--- src/rtl/bus_rr_arbiter_if.sv ---
// Handshake bundle between N bus masters, the round-robin arbiter
// and the single shared slave port.
interface bus_rr_arbiter_if #(
    parameter int MASTER_IFACE_CNT = 3
);
    logic [32*MASTER_IFACE_CNT-1:0] addr;
    logic [32*MASTER_IFACE_CNT-1:0] wdata;
    logic [32*MASTER_IFACE_CNT-1:0] rdata;
    logic [4*MASTER_IFACE_CNT-1:0]  wen;
    logic [MASTER_IFACE_CNT-1:0]    valid;
    logic [MASTER_IFACE_CNT-1:0]    ready;
    logic [31:0]                    s_addr;
    logic [31:0]                    s_wdata;
    logic [3:0]                     s_wen;
    logic                           s_valid;
    logic [31:0]                    s_rdata;
    logic                           s_ready;
    logic [31:0]                    currmaster;
    logic                           timeout_irq;

    // arbiter view: it masters the downstream slave
    modport master (
        input  addr, wdata, wen, valid,
        input  s_rdata, s_ready,
        output rdata, ready,
        output s_addr, s_wdata, s_wen, s_valid,
        output currmaster, timeout_irq
    );

    modport slave (
        output addr, wdata, wen, valid,
        output s_rdata, s_ready,
        input  rdata, ready,
        input  s_addr, s_wdata, s_wen, s_valid,
        input  currmaster, timeout_irq
    );
endinterface

--- src/rtl/bus_rr_arbiter.sv ---
// Round-robin arbiter: N masters share one slave port, with a
// per-transaction wait timeout that forces completion.
module bus_rr_arbiter #(
    parameter int MASTER_IFACE_CNT = 3,
    parameter int TIMEOUT_CYCLES   = 1023
) (
    input  logic             clk,
    input  logic             resetn,
    bus_rr_arbiter_if.master bus
);
    localparam int N  = MASTER_IFACE_CNT;
    localparam int IW = $clog2(N);
    localparam logic [IW-1:0] LAST_RST = IW'(N - 1);
    localparam logic [15:0]   TMO      = 16'(TIMEOUT_CYCLES);

    typedef enum logic {IDLE, BUSY} state_t;

    state_t          state, state_d;
    logic [IW-1:0]   grant, grant_d;
    logic [IW-1:0]   last, last_d;
    logic [IW-1:0]   pick;
    logic [15:0]     wait_cnt, wait_cnt_d;
    logic [1:0]      rst_sync;
    logic            rst_n;
    logic            found;
    int              idx;
    logic            tmo;
    logic [N-1:0]    rdy;
    logic [32*N-1:0] rdat;
    logic            sval;
    logic            irq;

    // async assert, two-flop synchronised release
    always_ff @(posedge clk or negedge resetn) begin
        if (!resetn) begin
            rst_sync <= 2'b00;
        end else begin
            rst_sync <= {rst_sync[0], 1'b1};
        end
    end

    assign rst_n = rst_sync[1];

    always_comb begin
        pick  = '0;
        found = 1'b0;
        idx   = 0;
        for (int k = 1; k <= N; k++) begin
            idx = (int'(last) + k) % N;
            if (!found && bus.valid[idx]) begin
                pick  = IW'(idx);
                found = 1'b1;
            end
        end
    end

    assign tmo = (state == BUSY) && bus.valid[grant]
              && !bus.s_ready && (wait_cnt == TMO);

    always_ff @(posedge clk or negedge rst_n) begin
        if (!rst_n) begin
            state    <= IDLE;
            grant    <= '0;
            last     <= LAST_RST;
            wait_cnt <= '0;
        end else begin
            state    <= state_d;
            grant    <= grant_d;
            last     <= last_d;
            wait_cnt <= wait_cnt_d;
        end
    end

    always_comb begin
        state_d    = state;
        grant_d    = grant;
        last_d     = last;
        wait_cnt_d = wait_cnt;
        case (state)
            IDLE: begin
                if (|bus.valid) begin
                    grant_d    = pick;
                    wait_cnt_d = '0;
                    state_d    = BUSY;
                end
            end
            BUSY: begin
                if (bus.s_ready || !bus.valid[grant] || tmo) begin
                    state_d = IDLE;
                    last_d  = grant;
                end else begin
                    wait_cnt_d = wait_cnt + 16'd1;
                end
            end
        endcase
    end

    always_comb begin
        rdat = {N{bus.s_rdata}};
        rdy  = '0;
        sval = 1'b0;
        irq  = 1'b0;
        if (state == BUSY) begin
            sval       = bus.valid[grant];
            rdy[grant] = bus.s_ready;
            if (tmo) begin
                rdy[grant]                 = 1'b1;
                rdat[{grant, 5'b0} +: 32]  = 32'hDEADBEEF;
                sval                       = 1'b0;
                irq                        = 1'b1;
            end
        end
    end

    assign bus.s_addr      = bus.addr[{grant, 5'b0} +: 32];
    assign bus.s_wdata     = bus.wdata[{grant, 5'b0} +: 32];
    assign bus.s_wen       = bus.wen[{grant, 2'b0} +: 4];
    assign bus.s_valid     = sval;
    assign bus.ready       = rdy;
    assign bus.rdata       = rdat;
    assign bus.timeout_irq = irq;
    assign bus.currmaster  = {{(32-IW){1'b0}}, grant};
endmodule

--- src/flat_wrapper.sv ---
// flat-port wrapper written by rule: the top's interface ports become plain ports
module bus_rr_arbiter_flat 
#(
    parameter int MASTER_IFACE_CNT = 3,
    parameter int TIMEOUT_CYCLES   = 1023
)
  (clk, resetn, bus_addr, bus_wdata, bus_wen, bus_valid, bus_s_rdata, bus_s_ready, bus_rdata, bus_ready, bus_s_addr, bus_s_wdata, bus_s_wen, bus_s_valid, bus_currmaster, bus_timeout_irq);
  bus_rr_arbiter_if #(.MASTER_IFACE_CNT(MASTER_IFACE_CNT)) bus_i ();
  input  logic clk;
  input  logic resetn;
  input wire logic [$bits(bus_i.addr)-1:0] bus_addr;
  input wire logic [$bits(bus_i.wdata)-1:0] bus_wdata;
  input wire logic [$bits(bus_i.wen)-1:0] bus_wen;
  input wire logic [$bits(bus_i.valid)-1:0] bus_valid;
  input wire logic [$bits(bus_i.s_rdata)-1:0] bus_s_rdata;
  input wire logic [$bits(bus_i.s_ready)-1:0] bus_s_ready;
  output wire logic [$bits(bus_i.rdata)-1:0] bus_rdata;
  output wire logic [$bits(bus_i.ready)-1:0] bus_ready;
  output wire logic [$bits(bus_i.s_addr)-1:0] bus_s_addr;
  output wire logic [$bits(bus_i.s_wdata)-1:0] bus_s_wdata;
  output wire logic [$bits(bus_i.s_wen)-1:0] bus_s_wen;
  output wire logic [$bits(bus_i.s_valid)-1:0] bus_s_valid;
  output wire logic [$bits(bus_i.currmaster)-1:0] bus_currmaster;
  output wire logic [$bits(bus_i.timeout_irq)-1:0] bus_timeout_irq;
  assign bus_i.addr = bus_addr;
  assign bus_i.wdata = bus_wdata;
  assign bus_i.wen = bus_wen;
  assign bus_i.valid = bus_valid;
  assign bus_i.s_rdata = bus_s_rdata;
  assign bus_i.s_ready = bus_s_ready;
  assign bus_rdata = bus_i.rdata;
  assign bus_ready = bus_i.ready;
  assign bus_s_addr = bus_i.s_addr;
  assign bus_s_wdata = bus_i.s_wdata;
  assign bus_s_wen = bus_i.s_wen;
  assign bus_s_valid = bus_i.s_valid;
  assign bus_currmaster = bus_i.currmaster;
  assign bus_timeout_irq = bus_i.timeout_irq;
  bus_rr_arbiter #(.MASTER_IFACE_CNT(MASTER_IFACE_CNT), .TIMEOUT_CYCLES(TIMEOUT_CYCLES)) u_core (.clk(clk), .resetn(resetn), .bus(bus_i));
endmodule
--- config.mk ---
export PLATFORM = ihp-sg13g2
export DESIGN_NAME = bus_rr_arbiter_flat
export DESIGN_NICKNAME = d
export VERILOG_FILES = /design/src/rtl/bus_rr_arbiter_if.sv /design/src/rtl/bus_rr_arbiter.sv /design/src/flat_wrapper.sv
export SDC_FILE = /design/constraint.sdc
export NUM_CORES = 1
export LEC_CHECK = 0
export ABC_AREA = 1
export BUFFER_PORTS_ARGS = -buffer_cell sg13g2_buf_4
export CORE_AREA = 18 18 148 151
export CTS_CLUSTER_DIAMETER = 50
export DETAILED_ROUTE_END_ITERATION = 7
export DIE_AREA = 0 0 166 169
export GPL_ROUTABILITY_DRIVEN = 0
export PLACE_DENSITY = 0.82
export SETUP_SLACK_MARGIN = 0.1
export SLEW_MARGIN = 10
export SYNTH_ARGS = -nofsm -noshare
export SYNTH_HDL_FRONTEND = slang
export SYNTH_SLANG_ARGS = --single-unit
--- constraint.sdc ---
create_clock -name clk -period 1.7 [get_ports clk]
set_input_delay 0.34 -clock clk [delete_from_list [all_inputs] [get_ports clk]]
set_output_delay 0.34 -clock clk [all_outputs]
set_load 0.03 [all_outputs]
# Word level (Yosys, flattened, before mapping)

Cells that the tools add are included.
W data, S select, Z words.

Register bits after elaboration: 23
Bits of input ports: 242
Output and inout bits: 201

$add $sub $neg: 5
Div/mod/pow operators: 3
$lt $le $gt $ge: 5
Equal/unequal tests: 3
Shifts and indexed selects: 5
Mux-type cells: 33
Bitwise logic cells: 3
Reduce and logical (&&, ||, !) cells: 16

Operators by type and width:

| cell                       | number |
|---|---|
| $mux W96                   | 2 |
| $shiftx A96 B8 Y32         | 2 |
| $bwmux W96                 | 1 |
| $lt A32 B4 Y1 const B      | 3 |
| $mod A32 B3 Y32 const B    | 3 |
| $shift A32 B9 Y96 const A  | 1 |
| $shiftx A32 B9 Y96 const A | 1 |
| $mux W16                   | 2 |
| $pmux W16 S2               | 1 |
| $add A16 B1 Y16 const B    | 1 |
| $eq A16 B10 Y1 const B     | 1 |
| $mux W1                    | 16 |
| $shiftx A12 B5 Y4          | 1 |
| $neg A7 Y9                 | 1 |
| $bmux W1 S2                | 4 |
| $add A2 B2 Y3 const B      | 2 |
| $logic_and A1 B1 Y1        | 6 |
| $mux W2                    | 3 |
| $mux W3                    | 2 |
| $reduce_and A2 Y1          | 3 |
| $logic_not A1 Y1           | 4 |
| $add A2 B1 Y3 const B      | 1 |
| $and A3 B3 Y3              | 1 |
| $lt A2 B3 Y1 const B       | 1 |
| 9 further kinds            | 10 |

# Longest topological paths before layout

Gate-level depths: netlist of the first run.

Depth after elaboration: 12
Depth in mapped cells: 13
Gate-level depth less buffers: 12

# Least setup slack after synthesis of the first run

Ideal clock, no wire load.

Kind: register to output
From: register u_core.grant[1]
To: output bus_rdata[10]
Arrival time: 1.400 ns
Data required time: 1.360 ns
Path slack: -0.040 ns
Cell stages (with the launch flop): 13
Path buffers: 2
Path through: dfrbpq_1 -> inv_2 -> nor2_1 -> buf_2 -> nand2_1 -> nand2_1 -> nor2_2 -> nor3_2 -> inv_4 -> nor2_2 -> inv_8 -> buf_16 -> nand2_2

Cells in the longest elaborated chain, start to end: 7

RTL lines:

| element                                                            | RTL line              | source |
|---|---|---|
| from (decl)                                                        | bus_rr_arbiter.sv:19  | `logic [IW-1:0] grant, grant_d;` |
| from (signal assigned)                                             | bus_rr_arbiter.sv:68  | `grant <= grant_d;` |
| parallel branches: the longest is 5 deep, another holds $neg A7 Y9 | -                     |  |
| $mux W96 (*)                                                       | bus_rr_arbiter.sv:106 | `if (tmo) begin` |
| $mux W96 (*)                                                       | bus_rr_arbiter.sv:103 | `if (state == BUSY) begin` |
| to (decl)                                                          | flat_wrapper.sv:17    | `output wire logic [$bits(bus_i.rdata)-1:0] bus_rdata;` |

Mark *: on every way between the ends. The select of a mux whose other input is x is not followed.

# Worst setup path after layout of the first run

From: register u_core.wait_cnt[8]
To: output bus_rdata[46]

Cells in the longest elaborated chain, start to end: 4

RTL lines:

| element                | RTL line              | source |
|---|---|---|
| from (decl)            | bus_rr_arbiter.sv:22  | `logic [15:0] wait_cnt, wait_cnt_d;` |
| from (signal assigned) | bus_rr_arbiter.sv:70  | `wait_cnt <= wait_cnt_d;` |
| $eq A16 B10 Y1         | bus_rr_arbiter.sv:58  | `&& !bus.s_ready && (wait_cnt == TMO);` |
| $logic_and A1 B1 Y1    | bus_rr_arbiter.sv:58  |  |
| $mux W96               | bus_rr_arbiter.sv:106 |  |
| $mux W96               | bus_rr_arbiter.sv:103 |  |

Every way passes these cells.

==> results of run 1 <==
## cell usage after synthesis, drive strengths merged, types with 2 or more instances
cell	instances
a21oi	12
dfrbpq	23
nand3b	3
inv	61
nor3	8
nand2	309
nor2b	5
nor2	63
buf	62
nand3	76
o21ai	7
nand4	2
## area by class of cell
cell class | count | area (um2) | area share [%]
clock inverter | 1 | 5.44 | 0.0388
tie | 31 | 225 | 1.60
timing repair buffer | 497 | 7990 | 56.9
multi-input combinational | 490 | 4180 | 29.8
inverter | 61 | 406 | 2.89
clock buffer | 7 | 87.1 | 0.620
sequential | 23 | 1150 | 8.16
## flip-flops by register name, indices dropped and copies added (netlist names)
signal / cells
u_core.grant: 2
u_core.last: 2
u_core.state: 1
u_core.rst_sync: 2
u_core.wait_cnt: 16
## stage by stage
step / cells / util, % / setup TNS (ns)
finish: 1110 / 84.3 / -3.08
global placement: 1076 / 73.9 / 0
floorplan: 667 / - / 0
global route: 1110 / 84.3 / -11.06
CTS: 1096 / 80.4 / 0
detailed placement: 1076 / 73.9 / 0
## repair_timing
| item | in CTS | in global routing |
|---|---|---|
| setup endpoints to repair | 150 | 154 |
| resized for setup | 123 | 66 |
| pin swaps | 8 | 4 |
| setup buffers | 12 | 14 |
## metal layers
metal   up-vias  global-route usage (%)  wire [um]
Metal5        -                       0         59
Metal3      253                    28.4      18800
Metal2     2808                    36.5      16700
Metal1     2859                       -          -
Metal4        7                   0.148       1660
## critical path: cells and delay by family (launching register included)
family / cells / cell delay (ns)
flip-flops: 1 / 0.21
AND/OR/NAND/NOR: 7 / 0.68
buffers and inverters: 3 / 0.34
## power by group
part	switching, mW	internal (mW)
registers	0.0585	0.864
logic	2.98	2.18
clock network	0.127	0.124
total	3.17	3.17
## logic make-up (layout without fill, tap and decap cells)
group	Yosys count	after routing	share of synthesized area (%)
buffers and inverters	123	566	17.1
DFF	23	23	17.9
and+or+nand+nor	467	467	61.2
other	2	31	0.230
xor gates and xnor gates	1	1	0.230
AOI/OAI and AO/OA	22	22	3.34
## final timing paths
kind	startpoint	cells after the start	slack, ns	to
setup / recovery	u_core.wait_cnt[8]$_DFFE_PN0P_	10	-0.07	bus_rdata[46]
hold / removal	u_core.rst_sync[0]$_DFF_PN0_	0	0.20	u_core.rst_sync[1]$_DFF_PN0_
setup reg to reg	u_core.wait_cnt[8]$_DFFE_PN0P_	11	0.30	u_core.wait_cnt[12]$_DFFE_PN0P_
hold reg to reg	u_core.rst_sync[0]$_DFF_PN0_	0	0.20	u_core.rst_sync[1]$_DFF_PN0_
max in group asynchronous	u_core.rst_sync[1]$_DFF_PN0_	1	0.90	u_core.wait_cnt[4]$_DFFE_PN0P_
min in group asynchronous	resetn	1	0.31	u_core.rst_sync[1]$_DFF_PN0_
==> summary.md, run 1 <==
| Metric | Value |
|---|---|
| Run status | `finished, violations left` |
| Violated checks | `setup timing` |
| Critical path endpoint category | `output pin` |
| CTS tree | `built` |
| N_diodes | `0` |
| Placed Area | `12300 um2` |
| Final HPWL DP | `between 20 and 30 mm` |
| Clk slew on worst S/H paths | `0.05 ns` |
| Vias in the first global route | `5592` |
| Design area | `14000 um2` |
| Post-detailed-route count of antenna-violating nets | `0` |
| Pleak | `between 300 and 400 nW` |
| I/O Buffers | `412` |
| # Max-Cap Violations | `0` |
| Yosys top cell area share | `28.0%` |
| First-iteration detailed-routing DRC count | `456` |
| Slew margin rel. | `90.3%` |
| Final WS setup | `-0.0654 ns` |
| Syn Inst Count | `638` |
| WS Path Type | `register to output pin` |
| Worst Max-Slew Pin Slew | `0.243 ns` |
| Top cells by area, synth | `nand2_1 (28%), dfrbpq_1 (18%), nand2_2 (11%)` |
| H-Tree Level Count | `2` |
| YS warnings | `1` |
| CTS root buffer | `buf_4` |
| Fmax | `566 MHz` |
| Crit-path slowest cell | `dfrbpq_2` |
| Setup slack at placement | `0.0364 ns` |
| Clock skew | `0.00999 ns` |
| Worst hold path class | `register to register` |
| DR vias | `5927` |
| Drt wl/cell | `33.6 um` |
| Most frequent cells in the layout | `buf_4 (360), nand2_1 (228), nand2_2 (81)` |
| Die Height | `169 um` |
| Syn Area/Cell | `9.88 um2` |
| Top_reg_cell synth | `dfrbpq_1` |
| Pin count of the biggest net entering global routing | `9` |
| Cell area after synthesis | `between 6000 and 7000 um2` |
| DR vias/cell | `5.34` |
| Cell Pwr Density | `451 nW/um2` |
| RSZ-0062 raised after global routing | `yes` |
| Drt pass-1 iters | `5` |
| Tapcell Cnt | `0` |
| Fillers | `621` |
| Endpoints failing setup | `between 90 and 100` |
| Peak supply drop | `17200 uV` |
| Commonest non-fill, non-tap cell in the layout | `buf_4` |
| Clock buffer depth | `2` |
| Share of cells above drive strength 1 | `52.8%` |
| Netlist cell types | `28` |
| Register area share after synthesis | `17.9%` |
| GRT overflow | `0` |
| Num ports | `443` |
| CP max FO | `8` |
| Synth area leader | `nand2_1` |
| Final WL | `roughly 37 mm` |
| Max Slew Vio Count | `0` |
| Gr usage total | `16.0%` |
| First-pass GRT wire length | `48.5 mm` |
| Initial antenna violation count | `0` |
| Chip width | `166 um` |
| Critical path's largest stage delay | `0.21 ns` |
| Cts-stage hold buffer count | `0` |
| Final min period | `1.77 ns` |
| CP Data Required Time | `1.36 ns` |
| Total Power | `6.34 mW` |
| Initial core utilization | `37.8%` |
| Setup crit start kind | `register` |
| Final hold slack | `around 0.20 ns` |
| Crit-path cells | `nor2b_2 > nand2_1 > nor2_2 > nand2_2 > nor3_2 > inv_4 > nor2_2 > buf_4 > nor2_1 > buf_4` |
| Core Area | `16700 um2` |
| Cell Rows | `34` |
| Die area | `approximately 28000 um2` |
| Worst Path Arrival | `1.43 ns` |
| Num CTS Buffers | `5` |
| Pins over their fanout limit | `0` |
| Fin. Hold Viols | `0` |
| Tcrit/Tclk final | `104%` |
| Synthesis-to-layout area growth | `123%` |
| Clock sink count | `23` |
| FF+latch count, synth | `23` |
| Worst skew pair latency | `0.20 ns` |
| # nets final | `1351` |
| Post-route DRC | `0` |
No activity file was read; power rests on OpenSTA's default activity.
==> run 2, diff against run 1 <==
ABC_AREA = not set   (was 1)
CELL_PAD_IN_SITES_DETAIL_PLACEMENT = 2   (was not set)
CELL_PAD_IN_SITES_GLOBAL_PLACEMENT = 2   (was not set)
CORE_AREA = 18 18 213 216   (was 18 18 148 151)
DIE_AREA = 0 0 231 234   (was 0 0 166 169)
PLACE_DENSITY = 0.8   (was 0.82)
==> run 2 against run 1 <==
Against the previous run:
- the run still ends with setup timing unresolved
- worst hold slack worse by 0.010 ns
- combinational power increased by 7.0%
- maximum frequency is 3.5% lower
- final area grew 3.3%
- clock power up 57%
- cell count down 1.6%
- first-iteration DRC count fell by 38%
- sequential power decreased by 3.1%
- via count shrank 4.3%
- clock skew shrank 0.0036 ns
- critical path type unchanged
- critical endpoint is now bus_rdata[59]
- largest cell class unchanged
- highest routed layer is now Metal4
==> summary.md, run 2 <==
| Metric | Value |
|---|---|
| RSZ-0062 raised after global routing | `yes (unchanged)` |
| Tcrit/Tclk final | `108% (was 104%)` |
| Peak supply drop | `14100 uV (was 17200 uV)` |
| Slew margin rel. | `86.2% (was 90.3%)` |
| Violated checks | `setup timing (unchanged)` |
| Num ports | `443 (unchanged)` |
| Critical path's largest stage delay | `0.24 ns (was 0.21 ns)` |
| Chip width | `231 um (was 166 um)` |
| Core Util, Final | `38.0% (was 84.3%)` |
| Fin. Hold Viols | `0 (unchanged)` |
| Setup slack at placement | `-0.0604 ns (was 0.0364 ns)` |
| Post-detailed-route count of antenna-violating nets | `0 (unchanged)` |
| Die Height | `234 um (was 169 um)` |
| Final HPWL DP | `34.3 mm (was 28.9 mm)` |
| Clock buffer depth | `2 (unchanged)` |
| Pin count of the biggest net entering global routing | `9 (unchanged)` |
| I/O Buffers | `412 (unchanged)` |
| Initial core utilization | `16.7% (was 37.8%)` |
| Top cells by area, synth | `dfrbpq_1 (18%), and2_1 (14%), a21oi_1 (11%) (was nand2_1 (28%), dfrbpq_1 (18%), nand2_2 (11%))` |
| Endpoints failing setup | `92 (was 98)` |
| Clock sink count | `23 (unchanged)` |
| DR vias/cell | `5.19 (was 5.34)` |
| Final min period | `1.83 ns (was 1.77 ns)` |
| Register area share after synthesis | `17.7% (was 17.9%)` |
| Gr usage total | `9.42% (was 16.0%)` |
| Max FFs per register | `16 (unchanged)` |
| Clk slew on worst S/H paths | `0.03 ns (was 0.05 ns)` |
| Die area | `54100 um2 (was 28100 um2)` |
| Pins over their fanout limit | `0 (unchanged)` |
| Cell Rows | `52 (was 34)` |
| Setup crit start kind | `register (unchanged)` |
| CP Data Required Time | `1.36 ns (about the same)` |
| Post-route DRC | `0 (unchanged)` |
| Top-count cell post-synth | `and2_1 (was nand2_1)` |
| H-Tree Level Count | `2 (unchanged)` |
| Final WL | `41.2 mm (was 37.2 mm)` |
| Drt pass-1 iters | `4 (was 5)` |
| CTS tree | `built (unchanged)` |
| Synthesis-to-layout area growth | `127% (was 123%)` |
| Clock skew | `0.00638 ns (was 0.00999 ns)` |
| WS Path Type | `register to output pin (unchanged)` |
| FF+latch count, synth | `23 (unchanged)` |
| YS warnings | `1 (unchanged)` |
| Final WS setup | `-0.129 ns (was -0.0654 ns)` |
| Tapcell Cnt | `0 (unchanged)` |
| N_diodes | `0 (unchanged)` |
| Syn Inst Count | `600 (was 638)` |
| Syn Area/Cell | `10.6 um2 (was 9.88 um2)` |
| Top_reg_cell synth | `dfrbpq_1 (unchanged)` |
| Num CTS Buffers | `5 (unchanged)` |
| Post-synth top cells | `and2_1 (96), nand2_1 (79), a21oi_1 (77) (was nand2_1 (243), nand3_1 (76), nand2_2 (66))` |
| First-pass GRT wire length | `56.0 mm (was 48.5 mm)` |
| Initial antenna violation count | `0 (unchanged)` |
| Pleak | `1620 nW (was 357 nW)` |
| Commonest non-fill, non-tap cell in the layout | `buf_4 (unchanged)` |
| # Max-Cap Violations | `0 (unchanged)` |
| Worst hold path class | `register to register (unchanged)` |
| Biggest register | `u_core.wait_cnt (unchanged)` |
| Critical path endpoint category | `output pin (unchanged)` |
| First-iteration detailed-routing DRC count | `282 (was 456)` |
| Crit-path cells | `or4_1 > buf_2 > nor3_2 > nand4_1 > buf_4 > buf_8 > nand2b_1 > buf_8 (was nor2b_2 > nand2_1 > nor2_2 > nand2_2 > nor3_2 > inv_4 > nor2_2 > buf_4 > nor2_1 > buf_4)` |
| Worst Path Arrival | `1.49 ns (was 1.43 ns)` |
| Cell mode on critical path | `buf_8` |
| Run status | `finished, violations left (unchanged)` |
| Cts-stage hold buffer count | `0 (unchanged)` |
| Most frequent cells in the layout | `buf_4 (351), buf_8 (106), and2_1 (89) (was buf_4 (360), nand2_1 (228), nand2_2 (81))` |
| Worst Max-Slew Pin Slew | `0.346 ns (was 0.243 ns)` |
| GRT overflow | `0 (unchanged)` |
| Max Slew Vio Count | `0 (unchanged)` |
| Drt wl/cell | `37.7 um (was 33.6 um)` |
| DR vias | `5672 (was 5927)` |
| Cell area after synthesis | `6380 um2 (was 6300 um2)` |
| Vias in the first global route | `6231 (was 5592)` |
| Yosys top cell area share | `17.7% (was 28.0%)` |
| Share of cells above drive strength 1 | `49.0% (was 52.8%)` |
| # nets final | `1333 (was 1351)` |
| CTS root buffer | `buf_8 (was buf_4)` |
| Worst skew pair latency | `0.15 ns (was 0.20 ns)` |
| Fmax | `547 MHz (was 566 MHz)` |
| Final hold slack | `0.194 ns (was 0.204 ns)` |
| Core Area | `38200 um2 (was 16700 um2)` |
| Crit-path slowest cell | `or4_1 (was dfrbpq_2)` |
| CP max FO | `8 (unchanged)` |
| Cell Pwr Density | `469 nW/um2 (was 451 nW/um2)` |
| Synth area leader | `dfrbpq_1 (was nand2_1)` |
| Netlist cell types | `34 (was 28)` |
run 2: cell count changes in the layout (fill, tap and decap cells not counted), moves of 16 or more:
cell      delta
a21oi_1     +63
and2_1      +89
buf_2       +16
buf_8       +27
inv_1       -43
nand2_1    -149
nand2_2     -81
nand2b_1    +56
nand2b_2    +16
nand3_1     -69
nor2_1      -27
nor2_2      -18
o21ai_1     +66
run 2: final timing paths:
check | start | end | slack, ns | cells past startpoint
setup / recovery | u_core.wait_cnt[10]$_DFFE_PN0P_ | bus_rdata[59] | -0.13 | 8
hold / removal | u_core.rst_sync[0]$_DFF_PN0_ | u_core.rst_sync[1]$_DFF_PN0_ | 0.19 | 0
setup reg to reg | u_core.grant[0]$_DFFE_PN0P_ | u_core.wait_cnt[7]$_DFFE_PN0P_ | 0.19 | 6
hold reg to reg | u_core.rst_sync[0]$_DFF_PN0_ | u_core.rst_sync[1]$_DFF_PN0_ | 0.19 | 0
max in group asynchronous | u_core.rst_sync[1]$_DFF_PN0_ | u_core.wait_cnt[6]$_DFFE_PN0P_ | 0.93 | 1
min in group asynchronous | resetn | u_core.rst_sync[0]$_DFF_PN0_ | 0.37 | 1
run 2: routing by layer:
metal	GRT usage, %	wire [um]
Metal5	0	0
Metal4	0.0976	343
Metal3	16.7	20400
Metal2	21.4	20500
run 2: layout make-up:
cell class | instances | area, um2
clock buffer | 7 | 132
clock inverter | 1 | 5.44
timing repair buffer | 538 | 8340
sequential | 23 | 1140
multi-input combinational | 481 | 4600
inverter | 11 | 61.7
tie | 31 | 225
fill | 2650 | 23700
run 2: through the flow:
stage | power (mW) | cells | instance area [um2] | TNS (ns)
after floorplan | 3.45 | 629 | 6590 | 0
after detailed placement | 5.95 | 1061 | 12800 | -0.815
after global placement | 5.88 | 1061 | 12800 | -0.278
after global routing | 7.23 | 1092 | 14500 | -13.68
final | 6.81 | 1092 | 14500 | -5.22
after CTS | 6.58 | 1082 | 13900 | -0.130
run 2: power breakdown:
part / switching, mW / internal, mW
sequential: 0.0570 / 0.836
clock: 0.159 / 0.232
combinational: 3.04 / 2.48
total: 3.25 / 3.55
run 2: what timing repair did:
| item | 4_1_cts | 5_1_grt |
|---|---|---|
| pin swaps | 17 | 18 |
| gates resized for setup | 123 | 83 |
| setup buffers | 13 | 10 |
| endpoints found under the setup margin | 160 | 156 |
| cloned | 0 | 0 |
run 2: cell families after synthesis:
group / Yosys count / synth area share [%]
AO/OA/AOI/OAI: 159 / 23.3
XOR/XNOR: 5 / 1.14
other: 2 / 0.227
buffers and inverters: 94 / 12.5
multiplexers: 10 / 2.84
flip-flops: 23 / 17.7
AND/OR/NAND/NOR: 307 / 42.3
run 2: critical path: cells and delay by family, from the launching register on:
kind                   cells  cell delay [ns]
buffers and inverters      4             0.46
and+or+nand+nor            4             0.69
DFF                        1             0.18
==> run 3, diff against run 2 <==
REMOVE_ABC_BUFFERS = 1   (was not set)
==> run 3 against run 2 <==
Against the previous run:
- the flow still finishes with violations (setup timing)
- sequential power is 1% lower
- wire length is 1.2% higher
- register-to-register slack hardly changed
- sequential share of layout area hardly changed
- power is 3.6% lower
- critical path type unchanged
==> summary.md, run 3 (synthesized netlist as in run 2, its figures left out) <==
| Metric | Value |
|---|---|
| Run status | `finished, violations left (unchanged)` |
| Violated checks | `setup timing (unchanged)` |
| Clock skew | `0.00184 ns (was 0.00638 ns)` |
| Core Area | `38200 um2 (unchanged)` |
| Gr usage total | `9.63% (was 9.42%)` |
| WS Path Type | `register to output pin (unchanged)` |
| Cell Pwr Density | `453 nW/um2 (was 469 nW/um2)` |
| Cts-stage hold buffer count | `0 (unchanged)` |
| Int Pwr | `3.34 mW (was 3.55 mW)` |
| Delay-heaviest family, CP | `buffers and inverters (was simple AND/OR/NAND/NOR gates)` |
| Chip width | `231 um (unchanged)` |
| Sequential power share | `13.4% (was 13.1%)` |
| Crit-path cells | `mux2_1 > nand4_1 > buf_2 > a21oi_2 > nand4_1 > buf_4 > buf_8 > and2_1 > buf_8 (was or4_1 > buf_2 > nor3_2 > nand4_1 > buf_4 > buf_8 > nand2b_1 > buf_8)` |
| Metal4 WL | `490 um (was 343 um)` |
| Worst Max-Slew Pin Slew | `0.237 ns (was 0.346 ns)` |
| CP max FO | `8 (unchanged)` |
| Pin count of the biggest net entering global routing | `9 (unchanged)` |
| I/O Buffers | `412 (unchanged)` |
| Switch share | `49.1% (was 47.8%)` |
| Share of cells above drive strength 1 | `48.4% (was 49.0%)` |
| Initial antenna violation count | `0 (unchanged)` |
| WL Metal2 | `21.4 mm (was 20.5 mm)` |
| Biggest register | `u_core.wait_cnt (unchanged)` |
| First-pass GRT wire length | `57.0 mm (was 56.0 mm)` |
| Post-detailed-route count of antenna-violating nets | `0 (unchanged)` |
| H-Tree Level Count | `2 (unchanged)` |
| Clock Power Share | `5.5% (was 5.8%)` |
| Final WS setup | `-0.0851 ns (was -0.129 ns)` |
| # nets final | `1333 (unchanged)` |
| Inst Count DP | `1056 (was 1061)` |
| Critical path's largest stage delay | `0.21 ns (was 0.24 ns)` |
| GRT overflow | `0 (unchanged)` |
| Final WL | `41.7 mm (was 41.2 mm)` |
| Synthesis-to-layout area growth | `127% (about the same)` |
| Worst Path Arrival | `1.45 ns (was 1.49 ns)` |
| Switch Pwr | `3.22 mW (was 3.25 mW)` |
| Die area | `54100 um2 (unchanged)` |
| Pins over their fanout limit | `0 (unchanged)` |
| Final HPWL DP | `33.7 mm (was 34.3 mm)` |
| Post-Layout Cell Count | `1090 (was 1092)` |
| Endpoints failing setup | `68 (was 92)` |
| CP Buf/Inv Count | `4 (unchanged)` |
| Post-route DRC | `0 (unchanged)` |
| RSZ-0062 raised after global routing | `yes (unchanged)` |
| Most frequent cells in the layout | `buf_4 (325), buf_8 (111), and2_1 (88) (was buf_4 (351), buf_8 (106), and2_1 (89))` |
| # Max-Cap Violations | `0 (unchanged)` |
| First-iteration detailed-routing DRC count | `343 (was 282)` |
| Worst skew pair latency | `0.14 ns (was 0.15 ns)` |
| Slew margin rel. | `90.5% (was 86.2%)` |
| Clock sink count | `23 (unchanged)` |
| Setup crit start kind | `register (unchanged)` |
| N_diodes | `0 (unchanged)` |
| Metal3 Routed Length | `19.9 mm (was 20.4 mm)` |
| Tapcell Cnt | `0 (unchanged)` |
| Pleak | `1620 nW (about the same)` |
| Max Slew Vio Count | `0 (unchanged)` |
| Drt wl/cell | `38.3 um (was 37.7 um)` |
| Num CTS Buffers | `5 (unchanged)` |
| Tcrit/Tclk final | `105% (was 108%)` |
| Num ports | `443 (unchanged)` |
| Vias in the first global route | `6152 (was 6231)` |
| Clk slew on worst S/H paths | `0.03 ns (about the same)` |
| Clock buffer depth | `2 (unchanged)` |
| Commonest non-fill, non-tap cell in the layout | `buf_4 (unchanged)` |
| Worst hold path class | `register to register (unchanged)` |
| Crit-path slowest cell | `dfrbpq_2 (was or4_1)` |
| Max FFs per register | `16 (unchanged)` |
| CTS tree | `built (unchanged)` |
| CP Data Required Time | `1.36 ns (about the same)` |
| DR vias/cell | `5.27 (was 5.19)` |
| Total Power | `6.56 mW (was 6.81 mW)` |
| Combinational group share of total power | `81.1% (about the same)` |
| Critical path endpoint category | `output pin (unchanged)` |
| Register-to-Register Setup Slack | `0.18 ns (was 0.19 ns)` |
| Cell Rows | `52 (unchanged)` |
| Fmax | `560 MHz (was 547 MHz)` |
| Drt pass-1 iters | `4 (unchanged)` |
| Fin. Hold Viols | `0 (unchanged)` |
| Peak supply drop | `14000 uV (was 14100 uV)` |
| CTS root buffer | `buf_8 (unchanged)` |
| Initial core utilization | `16.7% (unchanged)` |
| DR vias | `5745 (was 5672)` |
| Die Height | `234 um (unchanged)` |
| Top sig layer | `Metal4 (unchanged)` |
| Final min period | `1.79 ns (was 1.83 ns)` |
[run 3: cell count changes in the layout (fill, tap and decap cells not counted), sizes merged]
cell	change
buf	-2
[run 3: path summary, 6_finish.rpt]
| kind | from | endpoint | cells after the start |
|---|---|---|---|
| worst max register to register | u_core.wait_cnt[12]$_DFFE_PN0P_ | u_core.last[1]$_DFFE_PN1P_ | 9 |
| worst min-delay path | u_core.rst_sync[0]$_DFF_PN0_ | u_core.rst_sync[1]$_DFF_PN0_ | 0 |
| max in group asynchronous | u_core.rst_sync[1]$_DFF_PN0_ | u_core.last[0]$_DFFE_PN0P_ | 1 |
| worst min register to register | u_core.rst_sync[0]$_DFF_PN0_ | u_core.rst_sync[1]$_DFF_PN0_ | 0 |
| min in group asynchronous | resetn | u_core.rst_sync[0]$_DFF_PN0_ | 1 |
| worst max-delay path | u_core.grant[0]$_DFFE_PN0P_ | bus_rdata[22] | 9 |
[run 3: metrics by stage]
step / utilization [%] / TNS, ns / instance area [um2] / hold WS [ns] / worst slack (ns)
2_1_floorplan: - / -306.75 / 5850 / 0.184 / -2.46
3_3_place_gp: 33.2 / -2.11 / 12700 / 0.188 / -0.0607
3_5_place_dp: 33.2 / -1.92 / 12700 / 0.188 / -0.0627
4_1_cts: 37.0 / -0.00542 / 14100 / 0.196 / -0.00409
5_1_grt: 37.9 / -10.68 / 14500 / 0.196 / -0.157
6_report: 37.9 / -3.23 / 14500 / 0.194 / -0.0851
[run 3: metal layers]
metal,global-route usage [%],vias up
Metal1,-,2936
Metal2,23.0,2735
Metal3,16.2,74
Metal4,0.0325,0
Metal5,0,-
[run 3: power groups by stage]
stage | Sequential [mW] | Combinational [mW] | Clock [mW]
floorplan | 1.09 | 2.25 | 0
global placement | 0.882 | 4.99 | 0
detailed placement | 0.883 | 5.05 | 0
CTS | 0.879 | 5.27 | 0.367
global route | 0.888 | 5.73 | 0.391
finish | 0.882 | 5.32 | 0.360
[run 3: final cells by class]
cell class	count	area [um2]
fillers	2678	23700
inverters	11	65.3
clock inverters	1	5.44
clock buffers	5	118
multi-input cells	481	4620
tie cells	31	225
repair buffers	538	8330
flip-flops and latches	23	1140
[run 3: what timing repair did]
action | 4_1_cts | 5_1_grt
gates resized for setup | 150 | 54
setup buffers | 18 | 10
pin swaps | 18 | 17
endpoints found under the setup margin | 165 | 169
